`src/rtl/temp_result_filter.sv`:
```
// temp_result_filter: issues periodic conversion starts to tempFsm, captures results,
// block-averages 2^AVG_LOG2 samples and drives a hysteretic over-threshold alarm.
// Optional macro LELO_TEMP_MINMAX_EN adds minCount/maxCount raw-sample extremes.
module temp_result_filter #(
  parameter int WIDTH    = 8,
  parameter int AVG_LOG2 = 2,
  parameter int INTERVAL = 16,
  parameter int TIMEOUT  = 64,
  parameter int HYST     = 4
) (
  input  logic             lfClk,
  input  logic             reset,
  input  logic             en,
  input  logic [WIDTH-1:0] thrHi,
  input  logic [WIDTH-1:0] cycles,
  input  logic             done,
  output logic             start,
  output logic [WIDTH-1:0] sample,
  output logic [WIDTH-1:0] avg,
  output logic             avgValid,
  output logic             alarmHi,
  output logic             timeoutErr
`ifdef LELO_TEMP_MINMAX_EN
  ,
  output logic [WIDTH-1:0] minCount,
  output logic [WIDTH-1:0] maxCount
`endif
);

  localparam int IW = (INTERVAL > 1) ? $clog2(INTERVAL) : 1;
  localparam int TW = (TIMEOUT > 1) ? $clog2(TIMEOUT) : 1;
  localparam int AW = WIDTH + AVG_LOG2;
  localparam int NW = AVG_LOG2 + 1;
  localparam logic [IW-1:0] INT_LAST = IW'(INTERVAL - 1);
  localparam logic [TW-1:0] TMO_LAST = TW'(TIMEOUT - 1);
  localparam logic [NW-1:0] N_LAST   = NW'((1 << AVG_LOG2) - 1);

  typedef enum logic [1:0] {IDLE, START, WAIT, ACC} state_t;

  state_t           state_q;
  logic [IW-1:0]    int_cnt_q;
  logic [TW-1:0]    wait_cnt_q;
  logic             done_q;
  logic [WIDTH-1:0] cap_q;
  logic [AW-1:0]    acc_q;
  logic [NW-1:0]    n_q;
  logic             start_q;
  logic [WIDTH-1:0] sample_q;
  logic [WIDTH-1:0] avg_q;
  logic             avg_valid_q;
  logic             alarm_q;
  logic             tmo_q;
`ifdef LELO_TEMP_MINMAX_EN
  logic [WIDTH-1:0] min_q;
  logic [WIDTH-1:0] max_q;
`endif

  // Running sum including the sample being accumulated, and the block average it would give.
  logic [AW-1:0]    acc_d;
  logic [WIDTH-1:0] avg_d;
  logic [WIDTH-1:0] thr_lo_d;
  logic             done_rise;

  assign acc_d     = acc_q + AW'(cap_q);
  assign avg_d     = WIDTH'(acc_d >> AVG_LOG2);
  // Release level saturates at zero so small thresholds never wrap around.
  assign thr_lo_d  = (thrHi >= WIDTH'(HYST)) ? (thrHi - WIDTH'(HYST)) : '0;
  assign done_rise = done & ~done_q;

  // Interval timer free-runs only while enabled; disabled means parked at zero.
  always_ff @(posedge lfClk or posedge reset) begin
    if (reset) begin
      int_cnt_q <= '0;
    end else if (!en) begin
      int_cnt_q <= '0;
    end else if (int_cnt_q == INT_LAST) begin
      int_cnt_q <= '0;
    end else begin
      int_cnt_q <= int_cnt_q + IW'(1);
    end
  end

  // Delayed copy of done for rising-edge detection.
  always_ff @(posedge lfClk or posedge reset) begin
    if (reset) begin
      done_q <= 1'b0;
    end else begin
      done_q <= done;
    end
  end

  // Conversion sequencer with capture, block averaging, alarm and timeout flag.
  always_ff @(posedge lfClk or posedge reset) begin
    if (reset) begin
      state_q     <= IDLE;
      wait_cnt_q  <= '0;
      cap_q       <= '0;
      acc_q       <= '0;
      n_q         <= '0;
      start_q     <= 1'b0;
      sample_q    <= '0;
      avg_q       <= '0;
      avg_valid_q <= 1'b0;
      alarm_q     <= 1'b0;
      tmo_q       <= 1'b0;
`ifdef LELO_TEMP_MINMAX_EN
      min_q       <= '1;
      max_q       <= '0;
`endif
    end else begin
      start_q     <= 1'b0;
      avg_valid_q <= 1'b0;
      unique case (state_q)
        IDLE: begin
          // A wrap that lands while busy is simply lost; only IDLE can launch.
          if (en && (int_cnt_q == INT_LAST)) begin
            state_q <= START;
            start_q <= 1'b1;
          end
        end
        START: begin
          state_q    <= WAIT;
          wait_cnt_q <= '0;
        end
        WAIT: begin
          if (done_rise) begin
            state_q <= ACC;
            cap_q   <= cycles;
          end else if (wait_cnt_q == TMO_LAST) begin
            state_q <= IDLE;
            tmo_q   <= 1'b1;
          end else begin
            wait_cnt_q <= wait_cnt_q + TW'(1);
          end
        end
        ACC: begin
          state_q  <= IDLE;
          sample_q <= cap_q;
          tmo_q    <= 1'b0;
          if (n_q == N_LAST) begin
            acc_q       <= '0;
            n_q         <= '0;
            avg_q       <= avg_d;
            avg_valid_q <= 1'b1;
            if (avg_d > thrHi) begin
              alarm_q <= 1'b1;
            end else if (avg_d < thr_lo_d) begin
              alarm_q <= 1'b0;
            end
          end else begin
            acc_q <= acc_d;
            n_q   <= n_q + NW'(1);
          end
`ifdef LELO_TEMP_MINMAX_EN
          if (cap_q < min_q) min_q <= cap_q;
          if (cap_q > max_q) max_q <= cap_q;
`endif
        end
        default: state_q <= IDLE;
      endcase
    end
  end

  assign start      = start_q;
  assign sample     = sample_q;
  assign avg        = avg_q;
  assign avgValid   = avg_valid_q;
  assign alarmHi    = alarm_q;
  assign timeoutErr = tmo_q;
`ifdef LELO_TEMP_MINMAX_EN
  assign minCount   = min_q;
  assign maxCount   = max_q;
`endif

endmodule

```
`config.mk`:
```
export PLATFORM = ihp-sg13g2
export DESIGN_NAME = temp_result_filter
export DESIGN_NICKNAME = d
export VERILOG_FILES = /design/src/rtl/temp_result_filter.sv
export SDC_FILE = /design/constraint.sdc
export NUM_CORES = 1
export LEC_CHECK = 0
export ABC_CLOCK_PERIOD_IN_PS = 2300
export BUFFER_PORTS_ARGS = -buffer_cell sg13g2_buf_2
export CAP_MARGIN = 5
export CORE_ASPECT_RATIO = 1.2
export CORE_MARGIN = 24
export CORE_UTILIZATION = 59
export DETAILED_ROUTE_END_ITERATION = 8
export PLACE_DENSITY = 0.82
export SLEW_MARGIN = 30
export SYNTH_ARGS = -nofsm -noshare
export SYNTH_HDL_FRONTEND = slang
export SYNTH_SLANG_ARGS = --single-unit
export TNS_END_PERCENT = 20
```
`constraint.sdc`:
```
create_clock -name lfClk -period 2.3 [get_ports lfClk]
set_clock_uncertainty 0.05 [all_clocks]
set_input_delay 0.46 -clock lfClk [delete_from_list [all_inputs] [get_ports lfClk]]
set_output_delay 0.46 -clock lfClk [all_outputs]
set_load 0.1 [all_outputs]
```
==> flow_summary.json, run 1 <==
{
  "layout.nets": 460,
  "final_common_cell": "dfrbpq_1",
  "ys_types": 29,
  "grt-ovfl-total": 0,
  "fin_tns_setup_ns": 0,
  "gp_congestion": 0.510,
  "rsz0062_at_grt": "no",
  "multiInputGateArea_sq_mm": 0.00278,
  "wl_per_cell_um": 22.9,
  "yosys_warnings": 1,
  "cts_made_buffers": 9,
  "firstDrtPassIters": 4,
  "pre_cts_slack_ns": 0.247,
  "ys_seq_area_frac": 0.459,
  "clk_path_buf_depth": 2,
  "cts_root_buf": "buf_4",
  "dieArea_sq_mm": 0.0216,
  "syn_nets": 400,
  "htree_levels": 3,
  "rr_endpoint": "alarmHi",
  "timing.critical_path.to": "alarmHi",
  "die_h_um": 156,
  "r2r_slack_ns": 0.18,
  "diodes": 0,
  "wirelength_um": 10100,
  "tap_cells": 0,
  "cts_tree": "done",
  "status": "finished, final reports clean",
  "fmax_mhz": 472,
  "clkTransAtPathRegs_ns": 0.05,
  "cts.repair.resized": 0,
  "hold_viol_final": 0,
  "portBuffers": 39,
  "netlist_instances": 380,
  "clock_sinks": 54,
  "die_w_um": 138,
  "row_count": 27,
  "yosys_register_bits": 54,
  "slew_viol_final": 0,
  "drt-initial-drc-count": 253,
  "fin_crit_ns": 2.12,
  "drt-vias-per-instance": 6.32,
  "r2r_cells": 11,
  "ant_nets": 0,
  "end_kind": "flip-flop",
  "grt_pass1_vias": 2697,
  "postCtsHoldBufs": 0,
  "avgSynthCellArea_sq_um": 15.2,
  "crit_start": "acc_q[0]",
  "fin_crit_sh": 0.921,
  "grt_pass1_wl_um": 16200,
  "antenna_found_initial": 0,
  "grt_max_degree": 9,
  "critPathKind": "flip-flop to flip-flop",
  "drv_cap": 0,
  "p_leak_nw": 207,
  "rr_startpoint": "acc_q[0]",
  "hp-class": "flip-flop to flip-flop",
  "insertion_delay_ns": 0.24,
  "start_util": 0.629,
  "relSlewSlack": 0.845,
  "setup_ws_ns": 0.181,
  "hold_ws_ns": 0.237,
  "layout_common_cells": "54 x dfrbpq_1, 45 x nand2_1, 43 x o21ai_1",
  "syn_to_final_growth_pct": 9.20,
  "arrival_ns": 2.19,
  "track_usage": 0.0647,
  "coreArea_sq_mm": 0.00916,
  "final-setup-viol-count": 0,
  "tightestPinTransition_ns": 0.389,
  "boundaryPins": 40,
  "dp_hpwl_um": 7920,
  "required_ns": 2.37,
  "seq_area_sq_mm": 0.00265,
  "ir_drop_mv": 6.25,
  "num_vias": 2779,
  "drive_gt1_frac": 0.116,
  "power.density_mw_per_mm2": 655,
  "cp_max_fo": 8,
  "netlist_area_sq_mm": 0.00576,
  "drv_fanout": 0,
  "nFillCells": 462,
  "startpoint_type": "flip-flop",
  "drc_errors": 0
}
==> cell type report <==
class	count	share of cell area
Timing Repair Buffer	68	0.0911
Sequential cell	54	0.421
Clock inverter	2	0.00173
Clock buffer	9	0.0208
Multi-Input combinational cell	280	0.442
Inverter	27	0.0234
==> critical path, stage by stage (launching register included) <==
cell      delay [ns]
dfrbpq_1        0.24
a22oi_1         0.17
o21ai_1         0.15
a221oi_1        0.18
buf_1           0.20
xor2_1          0.23
nor4_1          0.25
o21ai_1         0.10
a221oi_1        0.19
nor4_2          0.09
o21ai_1         0.10
o21ai_1         0.05
==> report_power, final <==
group / internal, W / switching (W)
logic: 0.000623 / 0.00124
clock network: 0.000147 / 0.000198
registers: 0.00172 / 0.000192
==> sequential cells by signal (all words and copies together) (netlist names) <==
name        cells
start           1
wait_cnt_q      6
sample          8
int_cnt_q       4
avg             8
acc_q          10
n_q             3
done_q          1
alarmHi         1
avgValid        1
cap_q           8
timeoutErr      1
state_q         2
==> cells by family (layout without fill, tap and decap cells) <==
group / Yosys count / after routing / synth area share
buffers and inverters: 46 / 106 / 0.0576
AOI/OAI and AO/OA: 85 / 85 / 0.148
muxes: 12 / 12 / 0.0378
xor gates and xnor gates: 19 / 19 / 0.0479
and+or+nand+nor: 164 / 164 / 0.249
DFF: 54 / 54 / 0.459
==> stage by stage <==
stage               total power (W)  instances  utilization  instance area, sq um
global placement            0.00368        426        0.668                  6120
floorplan                   0.00338        380            -                  5760
CTS                         0.00408        437        0.684                  6260
detailed placement          0.00373        426        0.668                  6120
global route                0.00437        440        0.687                  6290
finish                      0.00412        440        0.687                  6290
==> routing by layer <==
layer / share of wire / wire length, um / track usage
Metal2: 0.52 / 5250 / 0.170
Metal3: 0.44 / 4410 / 0.0969
Metal4: 0.040 / 399 / 0.00195
Metal5: 0 / 0 / 0
==> worst min-delay path by stage <==
stage	from	end	slack, ns	cells past startpoint
after floorplan	int_cnt_q[0]	int_cnt_q[0]	0.21	1
after global placement	avg[5]	avg[5]	0.22	2
after detailed placement	avg[0]	avg[0]	0.22	2
after CTS	avg[5]	avg[5]	0.24	2
after global routing	done	done_q	0.25	1
final	avg[5]	avg[5]	0.24	2
==> timing repair <==
action / in CTS / in global routing
hold endpoints to repair: 0 / 0
setup endpoints to repair: 0 / 1
setup buffers: 0 / 3
==> synthesized netlist by cell type <==
cell type,count,area [sq um]
nor3_1,11,99.8
buf_1,12,87.1
nor4_1,4,43.5
nand4_1,11,120
dfrbpq_1,54,2650
nand2b_1,6,54.4
a21o_1,3,38.1
and2_1,10,90.7
buf_4,1,14.5
and3_1,3,38.1
mux2_1,12,218
a22oi_1,10,108
nor4_2,1,21.8
or3_1,3,38.1
nor2b_1,6,54.4
xnor2_1,9,131
and4_1,3,43.5
nand3_1,15,136
buf_2,4,36.3
a221oi_1,10,145
a21oi_1,19,172
o21ai_1,43,390
nand2_1,45,327
inv_1,27,147
nor2_1,35,254
or2_1,7,63.5
buf_8,2,47.2
xor2_1,10,145
nand3b_1,4,50.8
Power figures use the tool's default switching activity.
==> inputs of run 2 (changes only) <==
RECOVER_POWER = 25   (was not set)
==> flow_summary.json, run 2 (same netlist as run 1, synthesis figures left out) <==
{
  "coreArea_sq_mm": 0.00916,
  "num_vias": 2771,
  "power.density_mw_per_mm2": 655,
  "r2r_slack_ns": 0.18,
  "drive_gt1_frac": 0.111,
  "stdcell_count": 440,
  "start_util": 0.629,
  "swShare": 0.396,
  "grt_pass1_wl_um": 16200,
  "drc_errors": 0,
  "clk_path_buf_depth": 2,
  "antenna_found_initial": 0,
  "top_register": "acc_q",
  "hold_depth": 2,
  "pwr-share-clk": 0.084,
  "fin_tns_setup_ns": 0,
  "boundaryPins": 40,
  "dp_hpwl_um": 7920,
  "power_frac_comb": 0.452,
  "hold_ws_ns": 0.237,
  "status": "finished, final reports clean",
  "rr_startpoint": "acc_q[0]",
  "drv_fanout": 0,
  "hp-class": "flip-flop to flip-flop",
  "layout_common_cells": "54 x dfrbpq_1, 45 x nand2_1, 43 x o21ai_1",
  "r2r_cells": 11,
  "place_area_sq_mm": 0.00612,
  "startpoint_type": "flip-flop",
  "p_leak_nw": 207,
  "grt_max_degree": 9,
  "min_to": "avg[5]",
  "wl_per_cell_um": 22.8,
  "holdCritStartpoint": "avg[5]",
  "insertion_delay_ns": 0.24,
  "drt-initial-drc-count": 254,
  "diodes": 0,
  "ir_drop_mv": 6.23,
  "fin_crit_ns": 2.12,
  "critPathKind": "flip-flop to flip-flop",
  "clock_sinks": 54,
  "relSlewSlack": 0.845,
  "p_switching_w": 0.00163,
  "portBuffers": 39,
  "die_w_um": 138,
  "fmax_mhz": 472,
  "rr_endpoint": "alarmHi",
  "tap_cells": 0,
  "final_common_cell": "dfrbpq_1",
  "fin_crit_sh": 0.921,
  "rsz0062_at_grt": "no",
  "clkTransAtPathRegs_ns": 0.05,
  "track_usage": 0.0647,
  "tightestPinTransition_ns": 0.389,
  "gp_congestion": 0.510,
  "cts_root_buf": "buf_4",
  "dp.cells": 426,
  "finish.instance_area_sq_mm": 0.00629,
  "cts_made_buffers": 9,
  "power_frac_seq": 0.464,
  "row_count": 27,
  "firstDrtPassIters": 4,
  "wirelength_um": 10000,
  "dieArea_sq_mm": 0.0216,
  "cts_tree": "done",
  "largest_register_ffs": 10,
  "layout.nets": 460,
  "grt_pass1_vias": 2697,
  "drt-vias-per-instance": 6.30,
  "hold_viol_final": 0,
  "syn_to_final_growth_pct": 9.13,
  "htree_levels": 3,
  "final-setup-viol-count": 0,
  "finalPower_w": 0.00412,
  "grt-ovfl-total": 0,
  "ant_nets": 0,
  "arrival_ns": 2.19,
  "die_h_um": 156,
  "slew_viol_final": 0,
  "postCtsHoldBufs": 0,
  "internal_power_w": 0.00249,
  "end_kind": "flip-flop",
  "cp_max_fo": 8,
  "drv_cap": 0,
  "required_ns": 2.37
}
## run 2: cell types whose count changed in the layout (fill, tap and decap cells not counted)
cell | previous run | this run
buf_1 | 27 | 29
buf_2 | 40 | 38
## run 2: power groups by stage
stage / Sequential (W) / Clock, W / Combinational, W
final: 0.00191 / 0.000345 / 0.00186
after global routing: 0.00194 / 0.000388 / 0.00204
after CTS: 0.00191 / 0.000357 / 0.00181
after detailed placement: 0.00193 / 0 / 0.00180
after global placement: 0.00192 / 0 / 0.00176
after floorplan: 0.00228 / 0 / 0.00111
## run 2: cell type report
class | instances | area [sq um]
repair buffers | 68 | 570
flip-flops and latches | 54 | 2650
inverters | 27 | 147
fillers | 463 | 2870
clock buffers | 9 | 131
multi-input cells | 280 | 2780
clock inverters | 2 | 10.9
## run 2: worst max path at each step
stage	startpoint	end	slack, ns	cells after the start
after floorplan	acc_q[1]	alarmHi	0.52	12
after global placement	acc_q[0]	alarmHi	0.34	11
after detailed placement	acc_q[0]	alarmHi	0.25	11
after CTS	acc_q[0]	alarmHi	0.23	11
after global routing	acc_q[0]	alarmHi	0.02	11
final	acc_q[0]	alarmHi	0.18	11
## run 2: critical path: stages (launching register included)
cell,delay [ns]
dfrbpq_1,0.24
a22oi_1,0.17
o21ai_1,0.16
a221oi_1,0.18
buf_1,0.20
xor2_1,0.23
nor4_1,0.25
o21ai_1,0.10
a221oi_1,0.19
nor4_2,0.09
o21ai_1,0.10
o21ai_1,0.05
## run 2: repair_timing
action	in CTS	in global routing
setup buffers	0	3
endpoints found under the setup margin	0	1
resized for setup	0	0
## run 2: per-stage QoR
step                setup slack [ns]   util
finish                         0.181  0.686
floorplan                      0.517      -
detailed placement             0.247  0.668
CTS                            0.231  0.684
global route                  0.0213  0.686
global placement               0.344  0.668
## run 2: layer usage
metal   share of wire  track usage  vias up  routed length, um
Metal1              -            -     1473                  -
Metal2           0.52        0.170     1240               5250
Metal3           0.44       0.0969       58               4400
Metal5              0            0        -                  0
Metal4          0.039      0.00195        0                396
==> inputs of run 3 (changes only) <==
PLACE_DENSITY = 0.9   (was 0.82)
==> flow_summary.json, run 3 (same netlist as run 1, synthesis figures left out) <==
{
  "finalPower_w": 0.00406,
  "largest_register_ffs": 10,
  "required_ns": 2.37,
  "power_frac_seq": 0.469,
  "drc_errors": 0,
  "final-setup-viol-count": 0,
  "fin_tns_setup_ns": 0,
  "tap_cells": 0,
  "p_switching_w": 0.00161,
  "startpoint_type": "flip-flop",
  "r2r_slack_ns": 0.25,
  "syn_to_final_growth_pct": 8.60,
  "grt_pass1_wl_um": 16300,
  "rr_startpoint": "acc_q[0]",
  "ant_nets": 0,
  "rsz0062_at_grt": "no",
  "diodes": 0,
  "cts_made_buffers": 9,
  "track_usage": 0.0653,
  "p_leak_nw": 216,
  "fin_crit_sh": 0.891,
  "wirelength_um": 10000,
  "ir_drop_mv": 5.79,
  "drt-vias-per-instance": 6.48,
  "cts_setup_buffers": 0,
  "power.density_mw_per_mm2": 649,
  "drv_cap": 0,
  "metal2_length_um": 5250,
  "final_core_util": 0.683,
  "postCtsHoldBufs": 0,
  "r2r_cells": 11,
  "firstDrtPassIters": 4,
  "arrival_ns": 2.12,
  "top_register": "acc_q",
  "hp-class": "flip-flop to flip-flop",
  "drv_fanout": 0,
  "top_layer_used": "Metal4",
  "htree_levels": 3,
  "clkTransAtPathRegs_ns": 0.05,
  "row_count": 27,
  "pwr-share-clk": 0.084,
  "power_frac_comb": 0.447,
  "wl_per_cell_um": 22.9,
  "wl_metal4_um": 476,
  "antenna_found_initial": 0,
  "cp_max_fo": 8,
  "internal_power_w": 0.00245,
  "tightestPinTransition_ns": 0.436,
  "drt-initial-drc-count": 215,
  "cts_tree": "done",
  "min_to": "sample[5]",
  "boundaryPins": 40,
  "insertion_delay_ns": 0.23,
  "dp_hpwl_um": 7950,
  "slew_viol_final": 0,
  "grt-ovfl-total": 0,
  "cts_root_buf": "buf_4",
  "hold_viol_final": 0,
  "die_w_um": 138,
  "start_util": 0.629,
  "status": "finished, final reports clean",
  "dieArea_sq_mm": 0.0216,
  "rr_endpoint": "alarmHi",
  "portBuffers": 39,
  "num_vias": 2830,
  "gp_congestion": 0.501,
  "wl_metal3_um": 4270,
  "critPathKind": "flip-flop to flip-flop",
  "clock_sinks": 54,
  "swShare": 0.396,
  "grt_max_degree": 9,
  "cts.repair.resized": 0,
  "fin_crit_ns": 2.05,
  "place_area_sq_mm": 0.00612,
  "final_common_cell": "dfrbpq_1",
  "layout_common_cells": "54 x dfrbpq_1, 45 x nand2_1, 43 x o21ai_1",
  "finish.instance_area_sq_mm": 0.00626,
  "coreArea_sq_mm": 0.00916,
  "fmax_mhz": 488,
  "relSlewSlack": 0.826,
  "clk_path_buf_depth": 2,
  "hold_depth": 2,
  "drive_gt1_frac": 0.108,
  "layout.nets": 457,
  "die_h_um": 156,
  "holdCritStartpoint": "sample[5]",
  "grt_pass1_vias": 2727,
  "end_kind": "flip-flop"
}
run 3: changes by cell type in the layout (fill, tap and decap cells not counted), sizes merged:
cell  delta
buf      -3
run 3: worst max-delay path by stage:
| stage | startpoint | end | slack, ns | depth (start not counted) |
|---|---|---|---|---|
| 2_1_floorplan | acc_q[1] | alarmHi | 0.52 | 12 |
| 3_3_place_gp | acc_q[0] | alarmHi | 0.35 | 11 |
| 3_5_place_dp | acc_q[0] | alarmHi | 0.30 | 11 |
| 4_1_cts | acc_q[0] | alarmHi | 0.28 | 11 |
| 5_1_grt | acc_q[0] | alarmHi | 0.01 | 11 |
| 6_report | acc_q[0] | alarmHi | 0.25 | 11 |
run 3: layout make-up:
type	instances	area [sq um]
Fill cell	437	2900
Clock buffer	9	131
Timing Repair Buffer	65	539
Clock inverter	2	10.9
Multi-Input combinational cell	280	2780
Inverter	27	147
Sequential cell	54	2650
run 3: critical path: stages, from the launching register on:
cell      delay (ns)
dfrbpq_1        0.24
a22oi_1         0.16
o21ai_1         0.14
a221oi_1        0.16
buf_1           0.19
xor2_1          0.22
nor4_1          0.25
o21ai_1         0.10
a221oi_1        0.19
nor4_2          0.09
o21ai_1         0.11
o21ai_1         0.05
run 3: power by group through the flow:
stage	Clock (W)	Combinational [W]	Sequential (W)
floorplan	0	0.00111	0.00228
global route	0.000381	0.00198	0.00194
finish	0.000341	0.00181	0.00190
CTS	0.000353	0.00181	0.00190
detailed placement	0	0.00180	0.00192
global placement	0	0.00176	0.00191
run 3: through the flow:
step,setup slack (ns),instances,hold WS [ns]
2_1_floorplan,0.517,380,0.212
3_3_place_gp,0.354,426,0.221
3_5_place_dp,0.304,426,0.226
4_1_cts,0.284,437,0.240
5_1_grt,0.0147,437,0.246
6_report,0.251,437,0.238
run 3: layer usage:
layer | GRT usage | vias up
Metal3 | 0.0940 | 90
Metal1 | - | 1469
Metal2 | 0.178 | 1271
Metal4 | 0 | 0
Metal5 | 0 | -
